[config.mk]
export PLATFORM = ihp-sg13g2
export DESIGN_NAME = mem_access_unit
export DESIGN_NICKNAME = d
export VERILOG_FILES = /design/src/rtl/mem_access_unit.sv
export SDC_FILE = /design/constraint.sdc
export NUM_CORES = 1
export LEC_CHECK = 0
export BUFFER_PORTS_ARGS = -buffer_cell sg13g2_buf_2
export CORE_UTILIZATION = 50
export CTS_BUF_LIST = sg13g2_buf_2 sg13g2_buf_4 sg13g2_buf_8
export DETAILED_ROUTE_END_ITERATION = 12
export PLACE_DENSITY = 0.82
export RECOVER_POWER = 100
export SLEW_MARGIN = 20
export SYNTH_ARGS = -nofsm -noshare
export SYNTH_HDL_FRONTEND = slang
export SYNTH_SLANG_ARGS = --single-unit
[constraint.sdc]
create_clock -name clk -period 1.32 [get_ports clk]
set_input_delay 0 -clock clk [delete_from_list [all_inputs] [get_ports clk]]
set_output_delay 0 -clock clk [all_outputs]
set_load 0.02 [all_outputs]
[src/rtl/mem_access_unit.sv]
// Memory-stage load/store unit: one outstanding req/ack data-bus access, pipeline hold, load align/extend.
// Optional misaligned-access trap is enabled by defining MEM_MISALIGN_TRAP_EN.
module mem_access_unit #(
    parameter int ADDR_W = 32
) (
    input  logic              clk,
    input  logic              resetn,
    input  logic              m_rmem,
    input  logic              m_wmem,
    input  logic [1:0]        m_size,
    input  logic              m_sext,
    input  logic [31:0]       m_alu,
    input  logic [31:0]       m_b,
    input  logic              m_wreg_i,
    output logic              m_wreg,
    output logic [31:0]       m_data,
    output logic [31:0]       m_memout,
    output logic              m_mem_stall,
`ifdef MEM_MISALIGN_TRAP_EN
    output logic              m_misalign,
`endif
    output logic              dmem_req,
    output logic              dmem_we,
    output logic [ADDR_W-1:0] dmem_addr,
    output logic [3:0]        dmem_be,
    output logic [31:0]       dmem_wdata,
    input  logic              dmem_ack,
    input  logic [31:0]       dmem_rdata
);

    typedef enum logic [1:0] {
        S_IDLE = 2'd0,
        S_BUSY = 2'd1,
        S_DONE = 2'd2
    } state_t;

    state_t            r_state;
    state_t            w_next;
    logic              w_acc;
    logic              w_legal;
    logic              w_issue;
    logic              w_stall;
    logic [1:0]        w_off;

    logic              r_req;
    logic              r_we;
    logic [ADDR_W-1:0] r_addr;
    logic [3:0]        r_be;
    logic [31:0]       r_wdata;
    logic [31:0]       r_rdata_q;
    logic [1:0]        r_off;
    logic [1:0]        r_size;
    logic              r_sext;
    logic              r_load;

    // Lane actually used: sub-size address bits are dropped so half/word always hit a natural lane.
    function automatic logic [1:0] lane_offset(input logic [1:0] size, input logic [1:0] lo);
        case (size)
            2'b00:   lane_offset = lo;
            2'b01:   lane_offset = {lo[1], 1'b0};
            default: lane_offset = 2'b00;
        endcase
    endfunction

    function automatic logic [3:0] byte_enables(input logic [1:0] size, input logic [1:0] off);
        case (size)
            2'b00:   byte_enables = 4'b0001 << off;
            2'b01:   byte_enables = 4'b0011 << off;
            default: byte_enables = 4'b1111;
        endcase
    endfunction

    function automatic logic [31:0] store_data(input logic [1:0] size, input logic [31:0] b);
        case (size)
            2'b00:   store_data = {4{b[7:0]}};
            2'b01:   store_data = {2{b[15:0]}};
            default: store_data = b;
        endcase
    endfunction

    function automatic logic [31:0] load_align(input logic [1:0] size, input logic sext,
                                               input logic [1:0] off, input logic [31:0] rdata);
        logic [31:0] sh;
        sh = rdata >> {off, 3'b000};
        case (size)
            2'b00:   load_align = sext ? {{24{sh[7]}}, sh[7:0]} : {24'b0, sh[7:0]};
            2'b01:   load_align = sext ? {{16{sh[15]}}, sh[15:0]} : {16'b0, sh[15:0]};
            default: load_align = rdata;
        endcase
    endfunction

    assign w_acc = m_rmem | m_wmem;
    assign w_off = lane_offset(m_size, m_alu[1:0]);

`ifdef MEM_MISALIGN_TRAP_EN
    logic w_misaligned;

    always_comb begin
        case (m_size)
            2'b00:   w_misaligned = 1'b0;
            2'b01:   w_misaligned = m_alu[0];
            default: w_misaligned = |m_alu[1:0];
        endcase
    end

    assign w_legal    = ~w_misaligned;
    assign m_misalign = (r_state == S_IDLE) & w_acc & w_misaligned;
    assign m_wreg     = m_wreg_i & ~m_misalign;
`else
    assign w_legal = 1'b1;
    assign m_wreg  = m_wreg_i;
`endif

    always_ff @(posedge clk or negedge resetn) begin
        if (!resetn) r_state <= S_IDLE;
        else         r_state <= w_next;
    end

    always_comb begin
        w_next  = r_state;
        w_issue = 1'b0;
        w_stall = 1'b0;
        case (r_state)
            S_IDLE: begin
                if (w_acc && w_legal) begin
                    w_issue = 1'b1;
                    w_stall = 1'b1;
                    w_next  = S_BUSY;
                end
            end
            S_BUSY: begin
                w_stall = 1'b1;
                if (dmem_ack) w_next = S_DONE;
            end
            S_DONE:  w_next = S_IDLE;
            default: w_next = S_IDLE;
        endcase
    end

    // Bus request and access context; a load wins when both rmem and wmem are set.
    always_ff @(posedge clk or negedge resetn) begin
        if (!resetn) begin
            r_req     <= 1'b0;
            r_we      <= 1'b0;
            r_addr    <= '0;
            r_be      <= 4'b0000;
            r_wdata   <= 32'd0;
            r_rdata_q <= 32'd0;
            r_off     <= 2'b00;
            r_size    <= 2'b00;
            r_sext    <= 1'b0;
            r_load    <= 1'b0;
        end else if (w_issue) begin
            r_req   <= 1'b1;
            r_we    <= m_wmem & ~m_rmem;
            r_addr  <= {m_alu[ADDR_W-1:2], 2'b00};
            r_be    <= byte_enables(m_size, w_off);
            r_wdata <= store_data(m_size, m_b);
            r_off   <= w_off;
            r_size  <= m_size;
            r_sext  <= m_sext;
            r_load  <= m_rmem;
        end else if (r_state == S_BUSY && dmem_ack) begin
            r_req     <= 1'b0;
            r_we      <= 1'b0;
            r_rdata_q <= dmem_rdata;
        end
    end

    assign dmem_req    = r_req;
    assign dmem_we     = r_we;
    assign dmem_addr   = r_addr;
    assign dmem_be     = r_be;
    assign dmem_wdata  = r_wdata;
    assign m_mem_stall = w_stall;
    assign m_data      = m_alu;
    assign m_memout    = (r_state == S_DONE && r_load) ?
                         load_align(r_size, r_sext, r_off, r_rdata_q) : 32'd0;

endmodule

==> summary.txt, run 1 <==
Run status
  – Status: finished, violations left
  – Failing checks: max-fanout violations

Layout
  – # nets final: 995
  – Fillers: 937
  – Share of cells above drive strength 1: 19.5%
  – Non-Filler Instances: 892
  – Area grow syn2layout: 35.2%
  – Fin util: 69.0%
  – Multi-input logic area: 4040 um^2
  – N_diodes: 0
  – Reg area: 5290 um^2

GRT
  – Initial antenna violation count: 0
  – Largest net degree at the start of global routing: 17
  – Remaining Overflow, GRT: 0
  – Vias in the first global route: 5493
  – Tot GR Track Use: 10.9%
  – First-pass GRT wire length: 38700 um

Routing
  – Post-DRT Antenna Nets: 0
  – DRC marker count from the first detailed-route iteration: 297
  – Wire length on Metal2: 13500 um
  – DRC viols: 0
  – TritonRoute pass-1 iters: 5
  – Wirelength per Cell: 29.1 um
  – Vias per cell: 5.77
  – Metal4 wire len: 1040 um
  – Total number of vias: 5151
  – Final wirelength: 26000 um
  – Metal3 WL: 11400 um

Pwr
  – VDD IR-drop max: 13.0 mV
  – PD cells: 1020 nW/um^2
  – Psw: 4120 uW
  – Comb pwr share: 34.5%
  – Clock power share: 12.2%
  – Sequential share of power: 53.3%
  – Sw frac: 29.5%
  – Internal power: 9850 uW
  – Leak: 0.497 uW

Min path
  – Worst hold path startpoint: m_wreg_i
  – WHS Endpoint: m_wreg
  – Hold Crit Depth: 0
  – HP Class: in2out

Critical path
  – RR Endpoint: dmem_wdata[10]
  – Max FO, Critical Path: 6
  – CP arrival: 1.31 ns
  – Critical path launch point type: flop
  – CP Capture Type: output port
  – Reg2Reg Depth: 6
  – Critical Path RT: 1.32 ns
  – WS Path Type: reg2out
  – Worst r2r src: r_state[1]
  – Worst reg-to-reg setup slack: 0.11 ns

Logic synthesis
  – Synth warnings: 1
  – Count leader, synth: dfrbpq_1
  – Post-synthesis cell count: 553
  – Synthesized cell area: 10100 um^2
  – Synth top area share: 52.4%
  – Yosys cell types: 25
  – XOR/XNOR Fraction of Synth Area: 0%
  – Simple-gate share of the synthesized area: 12.7%
  – Sequential fraction of the synthesis area: 52.4%
  – Largest family of logic cells by synthesized area: multiplexers
  – Yosys top cell by area: dfrbpq_1
  – Top area cells in the synthesized netlist: dfrbpq_1 52%, mux2_1 15%, o21ai_1 5.7%
  – Syn Area/Cell: 18.3 um^2
  – Mux cell area share after synthesis: 15.1%
  – Post-synth top flop: dfrbpq_1
  – Synth cell count leaders: 108 x dfrbpq_1, 84 x mux2_1, 64 x o21ai_1, 53 x a21oi_1, 49 x nand2_1
  – Post-synthesis compound-gate area fraction: 12.1%
  – #FFs+latches synth: 108

STA
  – # setup viols final: 0
  – Final Cycle Share: 99.2%
  – Max_slew headroom: 88.1%
  – Post-layout worst setup margin: 0.0111 ns
  – RSZ-0062 raised after global routing: yes
  – Crit path time final: 1.31 ns
  – Worst-Margin Slew: 0.298 ns
  – Fmax: 764 MHz
  – Clk_skew: 0.00571 ns
  – Max-fanout violation count: 1
  – Slew Viols, Final: 0
  – Setup TNS: 0 ns
  – Fin. Hold Viols: 0

Placed design
  – Dpl ws: 0.143 ns
  – Dpl cells: 787
  – Dpl hpwl: 19900 um
  – Number of port buffers: 236
  – GPL Wtd Cong: 0.607

Floorplanning
  – Tap Count: 0
  – Die W: 177 um
  – Die Y: 177 um
  – IO Count: 241
  – Row count: 37
  – Core ar.: 19800 um^2
  – Die footprint: 31400 um^2
  – Initial Util: 51.0%

Clock tree
  – Clock Path Buffers: 2
  – Worst-path clk slew: 0.03 ns
  – CTS tree: done
  – Clock Sinks: 108
  – CTS Root Cell: buf_8
  – TritonCTS Buffers: 17
  – H-tree depth: 4
  – Worst-skew pair later-pin latency: 0.23 ns

Flow run
  – Maxcap violations: 0
[cells by family (layout without fill, tap and decap cells)]
| kind of cell | after synthesis | in the layout |
|---|---|---|
| mux | 84 | 84 |
| buf+inv | 86 | 424 |
| other cells | 1 | 2 |
| compound gates | 129 | 129 |
| flops | 108 | 108 |
| simple gates | 145 | 145 |
[area by class of cell]
type                            instances  share of cell area [%]
Sequential cell                       108                    38.8
Multi-Input combinational cell        358                    29.6
Timing Repair Buffer                  392                    28.0
Clock buffer                           17                    2.94
Inverter                               11                   0.452
Clock inverter                          4                   0.159
Tie cell                                2                   0.106
[per-layer routing]
metal	vias up	global-route usage (%)	share of wire [%]
Metal5	-	0	0.085
Metal3	176	17.1	44
Metal2	2351	27.6	52
Metal4	4	0.274	4.0
Metal1	2620	-	-
[critical path, cell delays in order, from the launching register on]
cell and delay, ns:
dfrbpq_2 0.20, nand3b_1 0.20, a21oi_2 0.10, nand3b_1 0.16
buf_2 0.15, o21ai_1 0.13, buf_2 0.14
[power by group through the flow]
stage	clock, uW	combinational [uW]	sequential (uW)
2_1_floorplan	0	2810	7740
3_3_place_gp	0	4660	7450
3_5_place_dp	0	4800	7480
4_1_cts	1750	4960	7470
5_1_grt	1850	5200	7590
6_report	1700	4820	7450
[registers in the layout, indices dropped and copies added, names as in the netlist]
| signal | count |
|---|---|
| dmem_wdata | 32 |
| r_rdata_q | 32 |
| dmem_addr | 30 |
| dmem_be | 4 |
| r_off | 2 |
| r_size | 2 |
| r_state | 2 |
| dmem_req | 1 |
| dmem_we | 1 |
| r_load | 1 |
| r_sext | 1 |
[worst max path at each step]
stage / from / to / depth (start not counted)
final: r_state[0] / m_memout[22] / 6
after global routing: r_state[1] / m_memout[20] / 6
after CTS: r_state[0] / m_memout[22] / 6
after detailed placement: r_off[0] / m_memout[13] / 8
after global placement: r_off[0] / m_memout[13] / 8
after floorplan: r_state[0] / m_memout[21] / 7
[per-stage QoR]
stage               instance area, um^2  total power [uW]  hold slack [ns]
detailed placement                12100             12300        0.0000799
global placement                  12100             12100        0.0000799
CTS                               13800             14200        0.0000799
finish                            13700             14000        0.0000175
floorplan                         10100             10500           0.0815
global route                      13700             14600         0.000217
[placed cells by master (no fill, tap or decap), types with 6 or more instances in the layout]
cell type / count
a21oi_1: 52
a221oi_1: 6
and2_1: 9
buf_1: 180
buf_2: 133
buf_8: 20
dfrbpq_1: 106
dlygate4sd3_1: 74
inv_1: 14
mux2_1: 84
nand2_1: 49
nand2_2: 10
nand2b_1: 19
nand3_1: 11
nand3b_1: 10
nor2b_1: 25
o21ai_1: 64
[repair_timing]
item,CTS,global route
hold buffers,74,0
endpoints found under the setup margin,25,28
pin swaps,1,11
hold endpoints to repair,82,0
resized for setup,8,16
setup buffers,4,6
(Power assumes the default switching activity.)
==> run 2: changes to the inputs <==
Settings changed: SETUP_SLACK_MARGIN from default to 0.4.
==> summary.txt, run 2 (synthesis gave the netlist of run 1 again) <==
Run status
  – Status: finished, violations left (unchanged)
  – Failing checks: max-fanout violations (unchanged)

Routing
  – Final wirelength: 32700 um (was 26000 um)
  – Post-DRT Antenna Nets: 0 (unchanged)
  – Wirelength per Cell: 34.6 um (was 29.1 um)
  – Total number of vias: 5985 (was 5151)
  – DRC marker count from the first detailed-route iteration: 563 (was 297)
  – TritonRoute pass-1 iters: 5 (unchanged)
  – DRC viols: 0 (unchanged)
  – Vias per cell: 6.33 (was 5.77)

Critical path
  – Cells along the critical path: mux2_1 -> mux2_1 -> nand3_1 -> buf_2 -> a21oi_2 -> buf_2 (was nand3b_1 -> a21oi_2 -> nand3b_1 -> buf_2 -> o21ai_1 -> buf_2)
  – Top delay family on crit path: multiplexers (was simple AND/OR/NAND/NOR gates)
  – WS Path Type: reg2out (unchanged)
  – Slowest stage delay, CP: 0.23 ns (was 0.20 ns)
  – CP arrival: 1.27 ns (was 1.31 ns)
  – Max FO, Critical Path: 8 (was 6)
  – CP Capture Type: output port (unchanged)
  – Critical Path RT: 1.32 ns (about the same)
  – Slowest CP cell: dfrbpq_2 (unchanged)
  – Critical path launch point type: flop (unchanged)
  – Buffers plus inverters on the worst setup path: 2 (unchanged)

Clock tree
  – H-tree depth: 4 (unchanged)
  – CTS Root Cell: buf_8 (unchanged)
  – Clock Path Buffers: 2 (unchanged)
  – CTS tree: done (unchanged)
  – Worst-path clk slew: 0.03 ns (about the same)
  – Clock Sinks: 108 (unchanged)
  – TritonCTS Buffers: 17 (unchanged)
  – Worst-skew pair later-pin latency: 0.23 ns (about the same)

Floorplanning
  – Core ar.: 19800 um^2 (unchanged)
  – IO Count: 241 (unchanged)
  – Die W: 177 um (unchanged)
  – Initial Util: 51.0% (unchanged)
  – Tap Count: 0 (unchanged)
  – Die Y: 177 um (unchanged)
  – Row count: 37 (unchanged)
  – Die footprint: 31400 um^2 (unchanged)

Pwr
  – Total power: 16200 uW (was 14000 uW)
  – VDD IR-drop max: 26.4 mV (was 13.0 mV)
  – Leak: 0.443 uW (was 0.497 uW)
  – PD cells: 1060 nW/um^2 (was 1020 nW/um^2)

STA
  – Max-fanout violation count: 1 (unchanged)
  – Final Cycle Share: 96.4% (was 99.2%)
  – Crit path time final: 1.27 ns (was 1.31 ns)
  – RSZ-0062 raised after global routing: yes (unchanged)
  – Slew Viols, Final: 0 (unchanged)
  – Max_slew headroom: 90.7% (was 88.1%)
  – Final hold slack: 0.0000175 ns (unchanged)
  – Fmax: 786 MHz (was 764 MHz)
  – # setup viols final: 0 (unchanged)
  – Fin. Hold Viols: 0 (unchanged)
  – Worst-Margin Slew: 0.232 ns (was 0.298 ns)
  – Clk_skew: 0.00485 ns (was 0.00571 ns)

GRT
  – Remaining Overflow, GRT: 0 (unchanged)
  – First-pass GRT wire length: 41200 um (was 38700 um)
  – Vias in the first global route: 5538 (was 5493)
  – Initial antenna violation count: 0 (unchanged)
  – Tot GR Track Use: 11.7% (was 10.9%)
  – Largest net degree at the start of global routing: 17 (unchanged)

Layout
  – Most common cell after layout, fill and taps aside: buf_1 (unchanged)
  – Reg area: 5300 um^2 (was 5290 um^2)
  – # nets final: 1048 (was 995)
  – Fillers: 785 (was 937)
  – Multi-input logic area: 4180 um^2 (was 4040 um^2)
  – N_diodes: 0 (unchanged)
  – Area grow syn2layout: 51.4% (was 35.2%)
  – Design area: 15300 um^2 (was 13700 um^2)
  – Share of cells above drive strength 1: 27.4% (was 19.5%)
  – Most frequent cells in the layout: 188 x buf_1, 134 x buf_2, 102 x dfrbpq_1 (was 180 x buf_1, 133 x buf_2, 106 x dfrbpq_1)

Placed design
  – GPL Wtd Cong: 0.605 (was 0.607)
  – Number of port buffers: 236 (unchanged)
  – Placed Area: 12100 um^2 (about the same)
  – Dpl hpwl: 20300 um (was 19900 um)

Flow run
  – Maxcap violations: 0 (unchanged)

Min path
  – HP Class: in2out (unchanged)
run 2: cell type report:
| class | instances | area share, % |
|---|---|---|
| repair buffers | 445 | 34.7 |
| clock buffers | 17 | 2.62 |
| tie cells | 2 | 0.0949 |
| inverters | 11 | 0.415 |
| flip-flops and latches | 108 | 34.7 |
| multi-input cells | 358 | 27.4 |
| clock inverters | 4 | 0.142 |
run 2: path summary, 6_finish.rpt:
path / depth (start not counted) / from / slack, ns / endpoint
max: 6 / r_off[0] / 0.05 / m_memout[14]
min: 0 / m_wreg_i / 0.00002 / m_wreg
max reg2reg: 11 / r_state[0] / 0.05 / dmem_wdata[9]
min reg2reg: 2 / dmem_wdata[16] / 0.28 / dmem_wdata[16]
max in group asynchronous: 3 / resetn / 0.73 / dmem_wdata[16]
min in group asynchronous: 2 / resetn / 0.21 / dmem_be[0]
run 2: worst register-to-register path: cells and delay by family, from the launching register on:
kind	cells	stage delay, ns
DFF	1	0.19
buffers and inverters	7	0.66
AOI/OAI and AO/OA	1	0.06
and+or+nand+nor	3	0.23
run 2: per-layer routing:
metal | GRT usage (%) | vias to the layer above | wire (um)
Metal5 | 0 | - | 49
Metal3 | 17.1 | 419 | 12600
Metal1 | - | 2734 | -
Metal2 | 30.3 | 2819 | 17100
Metal4 | 0.925 | 13 | 2900
run 2: where the power goes:
group / switching, uW / internal [uW]
logic: 3240 / 3630
clock network: 795 / 949
registers: 908 / 6650
run 2: what timing repair did:
action / in CTS / in global routing
pin swaps: 16 / 35
hold buffers: 73 / 0
setup endpoints to repair: 117 / 139
gates resized for setup: 93 / 126
endpoints found under the hold margin: 75 / 0
setup buffers: 30 / 30
run 2: per-stage QoR:
stage	utilization [%]	TNS (ns)	worst slack [ns]	std cells
after global placement	61.3	0	0.195	791
after detailed placement	61.3	0	0.136	791
after global routing	77.2	-0.102	-0.0320	945
after CTS	73.2	0	0.109	915
final	77.2	0	0.0475	945
after floorplan	-	0	0.405	554
==> run 3: changes to the inputs <==
Settings changed: CTS_BUF_LIST sg13g2_buf_2 sg13g2_buf_4 sg13g2_buf_8 to default.
==> summary.txt, run 3 (synthesis gave the netlist of run 1 again) <==
Critical path
  – WS Path Type: reg2out (unchanged)
  – Slowest stage delay, CP: 0.23 ns (about the same)
  – Crit path top cell by count: mux2_1
  – CP Capture Type: output port (unchanged)
  – Critical path launch point type: flop (unchanged)
  – Slowest CP cell: dfrbpq_2 (unchanged)
  – Top delay family on crit path: buffers and inverters (was multiplexers)
  – CP arrival: 1.38 ns (was 1.27 ns)
  – Max FO, Critical Path: 8 (unchanged)
  – Critical Path RT: 1.32 ns (about the same)
  – Cells along the critical path: mux2_1 -> buf_1 -> mux2_1 -> nand3_1 -> buf_4 -> a21oi_1 -> buf_2 (was mux2_1 -> mux2_1 -> nand3_1 -> buf_2 -> a21oi_2 -> buf_2)
  – Buffers plus inverters on the worst setup path: 3 (was 2)

Layout
  – Design area: 16400 um^2 (was 15300 um^2)
  – N_diodes: 0 (unchanged)
  – Share of cells above drive strength 1: 28.2% (was 27.4%)
  – Fin util: 82.7% (was 77.2%)
  – Area grow syn2layout: 62.1% (was 51.4%)
  – # nets final: 1084 (was 1048)
  – Reg area: 5300 um^2 (unchanged)
  – Fillers: 637 (was 785)
  – Most frequent cells in the layout: 179 x buf_1, 144 x buf_2, 102 x dfrbpq_1 (was 188 x buf_1, 134 x buf_2, 102 x dfrbpq_1)
  – Multi-input logic area: 4170 um^2 (was 4180 um^2)
  – Most common cell after layout, fill and taps aside: buf_1 (unchanged)

Clock tree
  – TritonCTS Buffers: 17 (unchanged)
  – H-tree depth: 4 (unchanged)
  – Worst-path clk slew: 0.03 ns (about the same)
  – CTS tree: done (unchanged)
  – Worst-skew pair later-pin latency: 0.30 ns (was 0.23 ns)
  – CTS Root Cell: buf_8 (unchanged)
  – Clock Path Buffers: 2 (unchanged)
  – Clock Sinks: 108 (unchanged)

Pwr
  – VDD IR-drop max: 17.3 mV (was 26.4 mV)
  – Total power: 17900 uW (was 16200 uW)
  – PD cells: 1090 nW/um^2 (was 1060 nW/um^2)
  – Leak: 0.417 uW (was 0.443 uW)

Placed design
  – Dpl hpwl: 20300 um (unchanged)
  – Placed Area: 12100 um^2 (unchanged)
  – Number of port buffers: 236 (unchanged)
  – GPL Wtd Cong: 0.605 (unchanged)

STA
  – Final Cycle Share: 105% (was 96.4%)
  – Post-layout worst setup margin: -0.0620 ns (was 0.0475 ns)
  – Fmax: 724 MHz (was 786 MHz)
  – # setup viols final: 34 (was 0)
  – Worst-Margin Slew: 0.257 ns (was 0.232 ns)
  – Max_slew headroom: 89.8% (was 90.7%)
  – Max-fanout violation count: 1 (unchanged)
  – Clk_skew: 0.00618 ns (was 0.00485 ns)
  – Fin. Hold Viols: 0 (unchanged)
  – Crit path time final: 1.38 ns (was 1.27 ns)
  – Slew Viols, Final: 0 (unchanged)
  – Final hold slack: 0.0000175 ns (unchanged)
  – RSZ-0062 raised after global routing: yes (unchanged)

Floorplanning
  – Die W: 177 um (unchanged)
  – Die footprint: 31400 um^2 (unchanged)
  – Row count: 37 (unchanged)
  – Core ar.: 19800 um^2 (unchanged)
  – Die Y: 177 um (unchanged)
  – Tap Count: 0 (unchanged)
  – IO Count: 241 (unchanged)
  – Initial Util: 51.0% (unchanged)

GRT
  – Initial antenna violation count: 0 (unchanged)
  – Largest net degree at the start of global routing: 17 (unchanged)
  – Tot GR Track Use: 12.6% (was 11.7%)
  – Vias in the first global route: 5879 (was 5538)
  – Remaining Overflow, GRT: 0 (unchanged)
  – First-pass GRT wire length: 44300 um (was 41200 um)

Run status
  – Status: finished, violations left (unchanged)
  – Failing checks: max-fanout violations, negative setup slack (was max-fanout violations)

Routing
  – Total number of vias: 6367 (was 5985)
  – Vias per cell: 6.49 (was 6.33)
  – Post-DRT Antenna Nets: 0 (unchanged)
  – TritonRoute pass-1 iters: 4 (was 5)
  – DRC viols: 0 (unchanged)
  – Wirelength per Cell: 36.6 um (was 34.6 um)
  – Final wirelength: 35900 um (was 32700 um)
  – DRC marker count from the first detailed-route iteration: 576 (was 563)

Min path
  – HP Class: in2out (unchanged)

Flow run
  – Maxcap violations: 0 (unchanged)
[run 3: routing by layer]
| metal | part of all wire [%] | vias to the layer above | wire, um | GRT usage, % |
|---|---|---|---|---|
| Metal1 | - | 2812 | - | - |
| Metal2 | 51 | 3088 | 18400 | 33.5 |
| Metal3 | 40 | 457 | 14200 | 18.0 |
| Metal4 | 9.1 | 10 | 3280 | 0.650 |
| Metal5 | 0.050 | - | 18 | 0 |
[run 3: area by class of cell]
class	instances	share of cell area [%]
tie	2	0.0887
clock buffer	17	4.58
inverter	11	0.421
timing repair buffer	481	37.0
multi-input combinational	358	25.4
sequential	108	32.4
clock inverter	4	0.133
[run 3: final timing paths]
kind | endpoint | slack [ns] | start | cells past startpoint
setup / recovery | m_memout[12] | -0.06 | r_off[0] | 7
hold / removal | m_wreg | 0.00002 | m_wreg_i | 0
setup reg to reg | dmem_be[1] | -0.03 | r_state[0] | 10
hold reg to reg | dmem_wdata[19] | 0.29 | dmem_wdata[19] | 2
max in group asynchronous | dmem_wdata[5] | 0.74 | resetn | 3
min in group asynchronous | dmem_wdata[6] | 0.19 | resetn | 2
[run 3: stage by stage]
step	cells	setup WS, ns	TNS (ns)
floorplan	554	0.405	0
global placement	791	0.195	0
detailed placement	791	0.136	0
CTS	949	0.0396	0
global route	981	-0.153	-5.04
finish	981	-0.0620	-0.564
[run 3: timing repair]
action / CTS / global route
hold endpoints to repair: 99 / 0
hold buffers: 98 / 0
setup endpoints to repair: 115 / 139
pin swaps: 15 / 37
resized for setup: 103 / 115
setup buffers: 39 / 32
gates cloned: 0 / 0
[run 3: power by group]
| part | switching [uW] | internal [uW] |
|---|---|---|
| Clock | 964 | 1820 |
| Combinational | 3470 | 4040 |
| Sequential | 955 | 6660 |
